## src/rtl/multicycle_ctrl.sv

```systemverilog
// Multicycle CPU control FSM: IF/ID/EX/MEM/WB sequencing with memory-wait timeout and sticky error.
// Optional retired-instruction counter on instret_o when MC_INSTRET_EN is defined.
module multicycle_ctrl #(
  parameter int unsigned MEM_TIMEOUT = 16
) (
  input  logic        clk_i,
  input  logic        rst_i,
  input  logic [6:0]  opcode_i,
  input  logic        zero_i,
  input  logic        mem_ack_i,
  output logic        imem_req_o,
  output logic        dmem_req_o,
  output logic        dmem_we_o,
  output logic        ir_we_o,
  output logic        pc_we_o,
  output logic        pc_sel_o,
  output logic        alu_src_o,
  output logic [1:0]  alu_op_o,
  output logic        reg_we_o,
  output logic        wb_sel_o,
  output logic [2:0]  state_o,
`ifdef MC_INSTRET_EN
  output logic [31:0] instret_o,
`endif
  output logic        err_o
);

  localparam int unsigned CNT_W = $clog2(MEM_TIMEOUT + 1);

  localparam logic [6:0] OP_R      = 7'b0110011;
  localparam logic [6:0] OP_I      = 7'b0010011;
  localparam logic [6:0] OP_LOAD   = 7'b0000011;
  localparam logic [6:0] OP_STORE  = 7'b0100011;
  localparam logic [6:0] OP_BRANCH = 7'b1100011;

  typedef enum logic [2:0] {
    S_IF  = 3'd0,
    S_ID  = 3'd1,
    S_EX  = 3'd2,
    S_MEM = 3'd3,
    S_WB  = 3'd4,
    S_ERR = 3'd7
  } state_t;

  state_t             state_q, state_nxt;
  logic [CNT_W-1:0]   wait_cnt_q, wait_cnt_nxt;
  logic               run_q;
  logic               timeout;
  logic               is_load, is_store, legal;

  assign is_load  = (opcode_i == OP_LOAD);
  assign is_store = (opcode_i == OP_STORE);
  assign legal    = (opcode_i == OP_R) || (opcode_i == OP_I) || is_load || is_store ||
                    (opcode_i == OP_BRANCH);
  assign timeout  = (wait_cnt_q == CNT_W'(MEM_TIMEOUT - 1));
  assign state_o  = state_q;

  // run_q holds the FSM idle (outputs low) until the first clock edge after reset release
  always_ff @(posedge clk_i or negedge rst_i) begin
    if (!rst_i) begin
      state_q    <= S_IF;
      wait_cnt_q <= '0;
      run_q      <= 1'b0;
    end else begin
      run_q <= 1'b1;
      if (run_q) begin
        state_q    <= state_nxt;
        wait_cnt_q <= wait_cnt_nxt;
      end
    end
  end

  // Next state and all combinational outputs
  always_comb begin
    state_nxt    = state_q;
    wait_cnt_nxt = '0;
    imem_req_o   = 1'b0;
    dmem_req_o   = 1'b0;
    dmem_we_o    = 1'b0;
    ir_we_o      = 1'b0;
    pc_we_o      = 1'b0;
    pc_sel_o     = 1'b0;
    alu_src_o    = 1'b0;
    alu_op_o     = 2'b00;
    reg_we_o     = 1'b0;
    wb_sel_o     = 1'b0;
    err_o        = 1'b0;
    case (state_q)
      S_IF: begin
        imem_req_o = 1'b1;
        if (mem_ack_i) begin
          ir_we_o   = 1'b1;
          pc_we_o   = 1'b1;
          state_nxt = S_ID;
        end else if (timeout) begin
          state_nxt = S_ERR;
        end else begin
          wait_cnt_nxt = CNT_W'(wait_cnt_q + 1'b1);
        end
      end
      S_ID: state_nxt = legal ? S_EX : S_ERR;
      S_EX: begin
        case (opcode_i)
          OP_R: begin
            alu_op_o  = 2'b10;
            state_nxt = S_WB;
          end
          OP_I: begin
            alu_op_o  = 2'b10;
            alu_src_o = 1'b1;
            state_nxt = S_WB;
          end
          OP_LOAD, OP_STORE: begin
            alu_src_o = 1'b1;
            state_nxt = S_MEM;
          end
          OP_BRANCH: begin
            alu_op_o  = 2'b01;
            pc_we_o   = zero_i;
            pc_sel_o  = zero_i;
            state_nxt = S_IF;
          end
          default: state_nxt = S_ERR;
        endcase
      end
      S_MEM: begin
        dmem_req_o = 1'b1;
        dmem_we_o  = is_store;
        if (mem_ack_i) begin
          state_nxt = is_load ? S_WB : S_IF;
        end else if (timeout) begin
          state_nxt = S_ERR;
        end else begin
          wait_cnt_nxt = CNT_W'(wait_cnt_q + 1'b1);
        end
      end
      S_WB: begin
        reg_we_o  = 1'b1;
        wb_sel_o  = is_load;
        state_nxt = S_IF;
      end
      S_ERR: err_o = 1'b1;
      default: state_nxt = S_ERR;
    endcase
    if (!run_q) begin
      imem_req_o = 1'b0;
      dmem_req_o = 1'b0;
      dmem_we_o  = 1'b0;
      ir_we_o    = 1'b0;
      pc_we_o    = 1'b0;
      pc_sel_o   = 1'b0;
      alu_src_o  = 1'b0;
      alu_op_o   = 2'b00;
      reg_we_o   = 1'b0;
      wb_sel_o   = 1'b0;
      err_o      = 1'b0;
    end
  end

`ifdef MC_INSTRET_EN
  logic retire;
  assign retire = run_q && (state_nxt == S_IF) &&
                  ((state_q == S_WB) || (state_q == S_MEM) || (state_q == S_EX));

  // Retired-instruction count, wraps naturally at 32 bits
  always_ff @(posedge clk_i or negedge rst_i) begin
    if (!rst_i) instret_o <= '0;
    else if (retire) instret_o <= instret_o + 32'd1;
  end
`endif

endmodule

```

## config.mk

```make
export PLATFORM = asap7
export DESIGN_NAME = multicycle_ctrl
export DESIGN_NICKNAME = d
export VERILOG_FILES = /design/src/rtl/multicycle_ctrl.sv
export SDC_FILE = /design/constraint.sdc
export NUM_CORES = 1
export LEC_CHECK = 0
export BUFFER_PORTS_ARGS = -buffer_cell BUFx4_ASAP7_75t_R
export CAP_MARGIN = 25
export CORE_MARGIN = 1
export CORE_UTILIZATION = 30
export CORNER = TC
export CTS_CLUSTER_SIZE = 14
export DETAILED_ROUTE_END_ITERATION = 12
export GPL_TIMING_DRIVEN = 0
export HOLD_SLACK_MARGIN = 8.0
export SYNTH_ARGS = -nofsm -noshare
export SYNTH_HDL_FRONTEND = slang
export SYNTH_SLANG_ARGS = --single-unit
```

## constraint.sdc

```tcl
# times in ps, capacitances in fF
create_clock -name clk_i -period 258 [get_ports clk_i]
set_input_delay 0 -clock clk_i [delete_from_list [all_inputs] [get_ports clk_i]]
set_output_delay 0 -clock clk_i [all_outputs]
set_load 2 [all_outputs]
```

; ---- After elaboration in Yosys (flattened, before gate mapping)
; Index checks and enable logic that the tools add are counted.
[op_classes]
n_addsub = 1
n_eq_ne = 11
n_mux = 36
bitwise_logic = 1
n_reduce_logical = 10
[op_table]
columns = cell, count
row1 = $mux W1, 22
row2 = $pmux W3 S6, 1
row3 = $mux W3, 5
row4 = $mux W5, 3
row5 = $eq A7 B6 Y1 const B, 2
row6 = $pmux W3 S3, 1
row7 = $eq A7 B2 Y1 const B, 1
row8 = $eq A7 B5 Y1 const B, 1
row9 = $eq A7 B7 Y1 const B, 1
row10 = $eq A3 B2 Y1 const B, 2
row11 = $eq A3 B3 Y1 const B, 2
row12 = $reduce_or A2 Y1, 3
row13 = $add A5 B1 Y5 const B, 1
row14 = $eq A5 B4 Y1 const B, 1
row15 = $logic_or A1 B1 Y1, 4
row16 = $mux W2, 2
row17 = $pmux W2 S2, 1
row18 = $eq A3 B1 Y1 const B, 1
row19 = $logic_not A3 Y1, 1
row20 = $reduce_or A3 Y1, 1
row21 = $pmux W1 S2, 1
row22 = $reduce_and A2 Y1, 1
row23 = $not A1 Y1, 1
[totals]
regBits = 9
input_bits = 11
output_inout_bits = 15

; ---- Depth between registers and ports, before layout
; Gate-level depths: netlist of the first run.
[logic_depth]
depth_word = 7
depth_mapped = 6
mapped_depth_nobuf = 5

; ---- Least setup slack after synthesis of the first run
; OpenSTA, ideal clock, no wires.
[synth_path]
kind = register to register
startpoint = register state_q[1] (netlist: state_o[1])
endpoint = register state_q[1] (netlist: state_o[1])
setup_ps = 8.4
arrival_ps = 230.7
required_time_ps = 249.6
slack_ps = 19.0
stages_incl_launch_ff = 7
path_buffers = 1
cell_sequence = DFFASRHQNx1 AND2x2 OA211x2 BUFx6f OR2x2 AO221x1 OA21x2
[synth_via]
elab_chain_len = 3
elab_cells_between_ends = 12
[synth_rtl]
columns = item, line_no
row1 = from (decl), 45  ; state_t state_q, state_nxt;
row2 = from (signal assigned), 67  ; state_q <= state_nxt;
row3 = $mux W3 or $eq A3 B3 Y1 (tied branches), n/a
row4 = $mux W3 (tied with other cells), n/a
row5 = $pmux W3 S6 or $reduce_and A2 Y1 (tied branches), n/a
; Parallel ways exist; a longest one is shown, timed or not.
; A chain may end at the register's enable or synchronous reset.

; ---- Final worst setup path of the first run
[layout_path]
startpoint = register state_q[1] (netlist: state_o[1])
endpoint = output wb_sel_o
[layout_via]
elab_chain_len = 3
[layout_rtl]
columns = item, line_no
row1 = $eq A3 B3 Y1, 88  ; case (state_q)
row2 = $mux W1, 88
row3 = $mux W1, 145  ; if (!run_q) begin
row4 = to (decl), 20  ; output logic wb_sel_o,
; No other way between the ends.

==> results of run 1 <==
[critical path: cells and delay by family (launching register included)]
kind | cells | cell delay, ps
DFF | 1 | 63
buffers and inverters | 3 | 63
and+or+nand+nor | 3 | 84
[through the flow]
step / instances / cell area (µm²) / utilization / hold WS [ps]
global placement: 165 / 14.7 / 0.440 / 2.17
floorplan: 98 / 10.9 / - / -21.2
global route: 177 / 15.8 / 0.475 / 10.0
CTS: 176 / 15.6 / 0.466 / 9.92
detailed placement: 165 / 14.7 / 0.440 / 2.29
finish: 177 / 15.8 / 0.475 / 9.94
[repair_timing]
item,4_1_cts,5_1_grt
pin swaps,0,2
setup buffers,4,1
setup endpoints to repair,2,4
hold buffers,3,0
hold endpoints to repair,9,0
gates resized for setup,1,4
[how the worst min path moves through the flow]
| stage | startpoint | endpoint | slack, ps | depth (start not counted) |
|---|---|---|---|---|
| CTS | rst_i | wait_cnt_q[3] | 10 | 4 |
| finish | rst_i | wait_cnt_q[2] | 10 | 4 |
| detailed placement | rst_i | wait_cnt_q[0] | 2 | 1 |
| global placement | rst_i | wait_cnt_q[1] | 2 | 1 |
| floorplan | rst_i | run_q | -21 | 0 |
| global route | rst_i | wait_cnt_q[2] | 10 | 4 |
[kinds of logic (layout without fill, tap and decap cells)]
| kind of cell | Yosys count | after routing | share of synthesized area |
|---|---|---|---|
| simple gates | 36 | 36 | 0.319 |
| other cells | 1 | 10 | 0.00416 |
| buf+inv | 22 | 59 | 0.112 |
| compound gates | 21 | 21 | 0.240 |
| flops | 9 | 9 | 0.325 |
[routing by layer]
| layer | track usage | vias up | share of wire |
|---|---|---|---|
| M1 | - | 393 | - |
| M2 | 0.104 | 501 | 0.39 |
| M3 | 0.0936 | 45 | 0.47 |
| M4 | 0.0145 | 13 | 0.088 |
| M5 | 0.0229 | 0 | 0.044 |
| M6 | 0 | 0 | 0 |
| M7 | 0 | - | 0 |
[area by class of cell]
type | count | area (µm²) | share of cell area
Sequential cell | 9 | 3.41 | 0.215
Tap cell | 42 | 1.22 | 0.0773
Buffer | 3 | 0.321 | 0.0202
Tie cell | 10 | 0.437 | 0.0276
Inverter | 19 | 0.889 | 0.0561
Timing Repair Buffer | 33 | 3.27 | 0.206
Multi-Input combinational cell | 57 | 6.01 | 0.379
Clock buffer | 4 | 0.292 | 0.0184
[flip-flops by register name, indices dropped and copies added (netlist names)]
signal,flops
state_o,3
run_q,1
wait_cnt_q,5
[cells in the final DEF, fill, tap and decap left out, drive strengths merged, types with 2 or more instances in the layout]
cell,Yosys,layout
BUF,3,40
INV,19,19
TIEHI,1,10
DFFASRHQN,9,9
AND3,9,9
AND2,7,7
NAND2,4,4
OA211,4,4
AO21,4,4
OR4,3,3
OR2,3,3
OA21,3,3
OR3,2,2
OR5,2,2
AND5,2,2
AOI21,2,2
OA22,2,2
AO32,2,2
AND4,2,2
NOR2,2,2
[report_power, final]
group	switching, mW	internal, mW	total, mW
clock	0.0132	0.0156	0.0288
sequential	0.00495	0.0411	0.0461
combinational	0.0559	0.0633	0.119
==> flow_summary.json, run 1 <==
{
  "status": "completed",
  "cp_cell_sequence": "BUFx3 -> NAND2x1 -> OR3x1 -> OR5x1 -> INVx1 -> BUFx4",
  "initial_core_util": 0.315,
  "rsz0062_at_grt": "no",
  "fp.dieH_um": 7.92,
  "worstSetupPathType": "reg -> out",
  "ys_seq_area_frac": 0.325,
  "crit_required_ps": 258,
  "path_max_fanout": 4,
  "ys_top_cells_by_count": "INVx1, AND3x1, DFFASRHQNx1",
  "critPathLaunchType": "register",
  "fin_crit_ps": 249,
  "die_w_um": 7.92,
  "cts_max_path_buffers": 2,
  "maxCapViolations": 0,
  "min_path_type": "in -> async",
  "hold_viol": 0,
  "grt_max_degree": 11,
  "clock.fmax_mhz": 4010,
  "reg2reg_depth": 7,
  "core_um2": 33.4,
  "wl_m2_um": 89,
  "diodes": 0,
  "ys_ff_latch": 9,
  "worst_skew_pair.late_latency_ps": 38,
  "drt-total-wl_um": 228,
  "nets": 147,
  "gp_congestion": 0.470,
  "drc": 0,
  "yosysWarnings": 1,
  "h-tree-depth": 1,
  "netlist_area_um2": 10.5,
  "wl_per_cell_um": 1.29,
  "worst_slew_pin_slew_ps": 41.5,
  "io_pins": 26,
  "clock_skew_ps": 1.96,
  "drt_iter0_drc": 18,
  "antenna_left": 0,
  "p_leak_nw": 15.0,
  "reg2reg_slack_ps": 11,
  "num-fill-cells": 180,
  "async_flop_share": 1.00,
  "cts_root_buffer": "BUFx2",
  "power_density_nw_per_um2": 12200,
  "num_rows": 21,
  "area.growth.synth_to_final_pct": 50.8,
  "ys.flop_type": "DFFASRHQNx1",
  "num_vias": 952,
  "synth.most_common_cell": "INVx1",
  "rr_startpoint": "state_o[1]",
  "power_mw": 0.194,
  "track_usage": 0.0479,
  "synth.distinct_cells": 28,
  "grt_pass1_wl_um": 384,
  "relSlewSlack": 0.870,
  "dieArea_um2": 62.7,
  "arrival_ps": 249,
  "timing.final.crit_share": 0.966,
  "dr_wl_m4_um": 20,
  "synth.area.top_cells": "DFFASRHQNx1, AND3x1, INVx1, AND2x2, OA211x2",
  "dpl.hpwl_um": 190,
  "finalWorstSetupSlack_ps": 8.85,
  "clock_sinks": 9,
  "vdd_drop_max_v": 0.00403,
  "crit_end": "wb_sel_o",
  "cp_slowest_stage_delay_ps": 63,
  "grt_pass1_vias": 925,
  "cts_buffers": 3,
  "synth_top_area_cell": "DFFASRHQNx1",
  "r2r-end": "state_o[1]",
  "grt_overflow": 0,
  "syn_area_per_cell_um2": 0.118,
  "slew_viol_final": 0,
  "cp-end-kind": "output pin",
  "dr_wl_m3_um": 107,
  "dpl_worst_slack_ps": 6.37,
  "io_buffers": 25,
  "viasPerCell": 5.38,
  "cts_tree": "built",
  "finalSetupTns_ps": 0,
  "critPathSlowestCell": "DFFASRHQNx1",
  "syn_inst": 89,
  "finalSetupViolCount": 0,
  "crit_start": "state_o[1]",
  "clkTransAtPathRegs_ps": 16,
  "drive_gt1_frac": 0.489,
  "synth_top_area_share": 0.325,
  "drtPass1Iterations": 2
}
(Power assumes the default switching activity.)
==> inputs of run 2 (changes only) <==
CORE_UTILIZATION = 51   (was 30)
PLACE_DENSITY = 0.8   (was unset)
SKIP_CTS_REPAIR_TIMING = 1   (was unset)
==> run 2 against run 1 <==
The run now ends with setup timing unresolved; sequential share of layout area rose by 0.060 points; cell count fell by 5.1%; sequential power rose by 11%; die area fell by 32%; first-iteration DRC count rose by 67%; power rose by 7.0%; via count rose by 4.7%; non-clock buffer count rose by 1; final area fell by 0.28%; clock skew rose by 0.99 ps; setup slack got worse by 22 ps.
==> flow_summary.json, run 2 (synthesized netlist as in run 1, its figures left out) <==
{
  "worstSetupPathType": "reg -> out",
  "slew_viol_final": 0,
  "grt_pass1_wl_um": 355,
  "drtPass1Iterations": 4,
  "hold_viol": 0,
  "core_um2": 19.4,
  "grt_max_degree": 11,
  "io_buffers": 25,
  "fin_crit_ps": 271,
  "status": "finished, violations left",
  "finalWorstSetupSlack_ps": -12.8,
  "final_cell_mix": "BUFx4, INVx1, TIEHIx1",
  "drt-total-wl_um": 250,
  "num_rows": 16,
  "worst_skew_pair.late_latency_ps": 39,
  "failed_checks": "setup timing",
  "timing.final.crit_share": 1.05,
  "cts_root_buffer": "BUFx2",
  "hold-worst-slack_ps": 23.8,
  "crit_end": "wb_sel_o",
  "path_max_fanout": 6,
  "num_vias": 997,
  "crit_required_ps": 258,
  "fp.dieH_um": 6.54,
  "p_leak_nw": 15.2,
  "largest_reg_flops": 5,
  "io_pins": 26,
  "num-fill-cells": 95,
  "grt_overflow": 0,
  "r2r-end": "state_o[1]",
  "dp.cells": 155,
  "antenna_left": 0,
  "initial_core_util": 0.543,
  "cts_tree": "built",
  "crit_start": "state_o[0]",
  "top_register": "wait_cnt_q",
  "track_usage": 0.0651,
  "critPathLaunchType": "register",
  "maxCapViolations": 0,
  "area.growth.synth_to_final_pct": 50.3,
  "dpl_worst_slack_ps": 9.35,
  "drc": 0,
  "die_w_um": 6.54,
  "viasPerCell": 5.93,
  "finalSetupViolCount": 2,
  "vdd_drop_max_v": 0.00418,
  "nets": 148,
  "dieArea_um2": 42.8,
  "cp-end-kind": "output pin",
  "clock.fmax_mhz": 3690,
  "wl_per_cell_um": 1.49,
  "h-tree-depth": 1,
  "diodes": 0,
  "layout.cells.non_filler": 168,
  "drive_gt1_frac": 0.500,
  "reg2reg_slack_ps": -2,
  "drt_iter0_drc": 30,
  "dpl.hpwl_um": 188,
  "cts_buffers": 3,
  "clock_skew_ps": 2.95,
  "min_path_type": "in -> async",
  "cts_max_path_buffers": 2,
  "power_density_nw_per_um2": 13100,
  "gp_congestion": 0.502,
  "reg2reg_depth": 7,
  "worst_slew_pin_slew_ps": 61.4,
  "arrival_ps": 271,
  "finalSetupTns_ps": -14.9,
  "grt_pass1_vias": 902,
  "rr_startpoint": "state_o[0]",
  "clkTransAtPathRegs_ps": 19,
  "clock_sinks": 9,
  "relSlewSlack": 0.808,
  "final_common_cell": "BUFx4",
  "rsz0062_at_grt": "yes"
}
## run 2: area by class of cell
type / count / area (µm²) / area share
multi-input combinational: 57 / 6.11 / 0.387
timing repair buffer: 34 / 3.30 / 0.208
inverter: 19 / 0.889 / 0.0563
buffer: 3 / 0.306 / 0.0194
tie: 10 / 0.437 / 0.0277
clock buffer: 4 / 0.423 / 0.0268
tap: 32 / 0.933 / 0.0590
sequential: 9 / 3.41 / 0.216
## run 2: stage by stage
stage          utilization  area [µm²]  total power, mW
3_3_place_gp         0.743        14.4            0.142
6_report             0.816        15.8            0.208
2_1_floorplan            -        10.9            0.115
5_1_grt              0.816        15.8            0.214
3_5_place_dp         0.743        14.4            0.144
4_1_cts              0.765        14.8            0.186
## run 2: critical path, stage by stage, from the launching register on
cell,delay [ps]
DFFASRHQNx1,81
BUFx3,31
NAND2x2,9
OR3x1,31
OR5x1,43
INVx1,15
BUFx4f,20
## run 2: worst min path at each step
stage,startpoint,to,slack [ps],depth (start not counted)
after floorplan,rst_i,run_q,-21,0
after CTS,rst_i,wait_cnt_q[4],-43,1
after global placement,rst_i,run_q,2,1
final,rst_i,wait_cnt_q[4],24,5
after global routing,rst_i,wait_cnt_q[4],23,5
after detailed placement,rst_i,wait_cnt_q[4],2,1
## run 2: report_power, final
group	total [mW]	internal, mW	switching [mW]
registers	0.0514	0.0411	0.0103
clock network	0.0424	0.0280	0.0144
logic	0.114	0.0609	0.0531
## run 2: routing by layer
layer / GRT usage / wire length (µm) / vias up / share of wire
M1: - / - / 395 / -
M2: 0.131 / 84 / 505 / 0.34
M3: 0.133 / 128 / 77 / 0.51
M4: 0.0320 / 29 / 20 / 0.12
M5: 0.0205 / 7 / 0 / 0.028
M6: 0 / 0 / 0 / 0
M7: 0 / 0 / - / 0
==> inputs of run 3 (changes only) <==
CORE_ASPECT_RATIO = 0.8   (was unset)
CORE_UTILIZATION = 35   (was 51)
PLACE_DENSITY = unset   (was 0.8)
==> run 3 against run 2 <==
The flow now finishes without violations; highest routed layer unchanged; clock power down 31%; clock skew down 0.80 ps; cell count up 0.60%; critical path type unchanged; die area up 31%; first-iteration DRC count up 6.7%; routed wire length down 6.0%; flip-flop and latch count unchanged; critical path depth down 1; via count down 1.2%.
==> flow_summary.json, run 3 (synthesized netlist as in run 1, its figures left out) <==
{
  "grt_max_degree": 11,
  "largest_reg_flops": 5,
  "cp_slowest_stage_delay_ps": 77,
  "layout.cells.non_filler": 169,
  "cp_cell_sequence": "INVx2 -> AND3x4 -> AND4x2 -> OR2x2 -> BUFx4",
  "dieArea_um2": 56.1,
  "p_leak_nw": 15.1,
  "drt_iter0_drc": 32,
  "clock_sinks": 9,
  "track_usage": 0.0506,
  "top_register": "wait_cnt_q",
  "wl_per_cell_um": 1.39,
  "final_area_um2": 15.7,
  "viasPerCell": 5.83,
  "worst_slew_pin_slew_ps": 51.5,
  "crit_required_ps": 258,
  "drt-total-wl_um": 235,
  "grt_pass1_wl_um": 372,
  "core_um2": 27.8,
  "drtPass1Iterations": 2,
  "cts_buffers": 3,
  "relSlewSlack": 0.839,
  "timing.final.crit_share": 0.981,
  "cts_tree": "built",
  "switchingPower_mw": 0.0753,
  "comb_power_share": 0.601,
  "final_cell_mix": "BUFx4, INVx1, TIEHIx1",
  "drive_gt1_frac": 0.496,
  "path_max_fanout": 7,
  "io_pins": 26,
  "cp-end-kind": "output pin",
  "swShare": 0.389,
  "dpl_worst_slack_ps": 9.20,
  "num_rows": 17,
  "finalSetupViolCount": 0,
  "num-fill-cells": 166,
  "nets": 147,
  "reg2reg_depth": 7,
  "vdd_drop_max_v": 0.00239,
  "die_w_um": 8.13,
  "finalWorstSetupSlack_ps": 4.82,
  "cp.depth": 5,
  "fin_crit_ps": 253,
  "clock.fmax_mhz": 3950,
  "rsz0062_at_grt": "yes",
  "place_area_um2": 14.4,
  "maxCapViolations": 0,
  "critPathSlowestCell": "DFFASRHQNx1",
  "cts_max_path_buffers": 2,
  "h-tree-depth": 1,
  "grt_overflow": 0,
  "diodes": 0,
  "min_path_type": "in -> async",
  "hold_viol": 0,
  "status": "completed",
  "critPathTopFamily": "simple AND/OR/NAND/NOR gates",
  "critPathLaunchType": "register",
  "dp.cells": 157,
  "io_buffers": 25,
  "antenna_left": 0,
  "power_mw": 0.193,
  "grt_pass1_vias": 906,
  "initial_core_util": 0.379,
  "ff_latch_area_um2": 3.41,
  "arrival_ps": 253,
  "cts_root_buffer": "BUFx2",
  "p_clk_frac": 0.150,
  "gp_congestion": 0.501,
  "power_density_nw_per_um2": 12300,
  "dpl.hpwl_um": 187,
  "final_common_cell": "BUFx4",
  "num_vias": 985,
  "worst_skew_pair.late_latency_ps": 38,
  "multi_input_area_um2": 6.11,
  "fp.dieH_um": 6.90,
  "critPathBufInv": 2,
  "clock_skew_ps": 2.16,
  "hold-worst-slack_ps": 11.2,
  "cellInternalPower_mw": 0.118,
  "drc": 0,
  "slew_viol_final": 0,
  "area.growth.synth_to_final_pct": 49.7,
  "pwr-share-seq": 0.249,
  "clkTransAtPathRegs_ps": 17,
  "worstSetupPathType": "reg -> out"
}
## run 3: cell count changes in the layout (fill, tap and decap cells not counted), sizes merged
cell | before | now
BUF | 41 | 40
## run 3: routing by layer
layer  routed length (µm)  vias up  global-route usage
M1                      -      393                   -
M2                     86      510               0.113
M3                    112       62              0.0919
M4                     24       20              0.0257
M5                     11        0              0.0185
M6                      0        0                   0
M7                      0        -                   0
## run 3: worst paths after layout
path                               start            end  slack [ps]
min                                rst_i  wait_cnt_q[0]          11
min reg2reg                wait_cnt_q[4]  wait_cnt_q[4]          59
max                           state_o[1]        pc_we_o           5
min in group clk_i             mem_ack_i     state_o[0]          42
max reg2reg                   state_o[1]     state_o[1]           7
max in group asynchronous          rst_i     state_o[1]         232
## run 3: cell type report
cell class / count / area share
tie: 10 / 0.0278
tap: 34 / 0.0630
timing repair buffer: 33 / 0.209
clock buffer: 4 / 0.0185
inverter: 19 / 0.0565
multi-input combinational: 57 / 0.388
sequential: 9 / 0.217
buffer: 3 / 0.0204
## run 3: metrics by stage
stage / TNS, ps / util
after floorplan: 0 / -
after global placement: 0 / 0.520
after detailed placement: 0 / 0.520
after CTS: -27.9 / 0.531
after global routing: -6.58 / 0.567
final: 0 / 0.567
## run 3: power by group through the flow
stage               Combinational (mW)  Sequential (mW)  Clock (mW)
finish                           0.116           0.0481      0.0291
detailed placement              0.0906           0.0533           0
global route                     0.121           0.0485      0.0307
CTS                             0.0909           0.0524      0.0296
floorplan                       0.0628           0.0517           0
global placement                0.0905           0.0535           0
## run 3: worst register-to-register path, delay by kind of cell, from the launching register on
kind                   cells  stage delay [ps]
and+or+nand+nor            2               34
DFF                        1               77
AOI/OAI and AO/OA          3               75
buffers and inverters      2               50
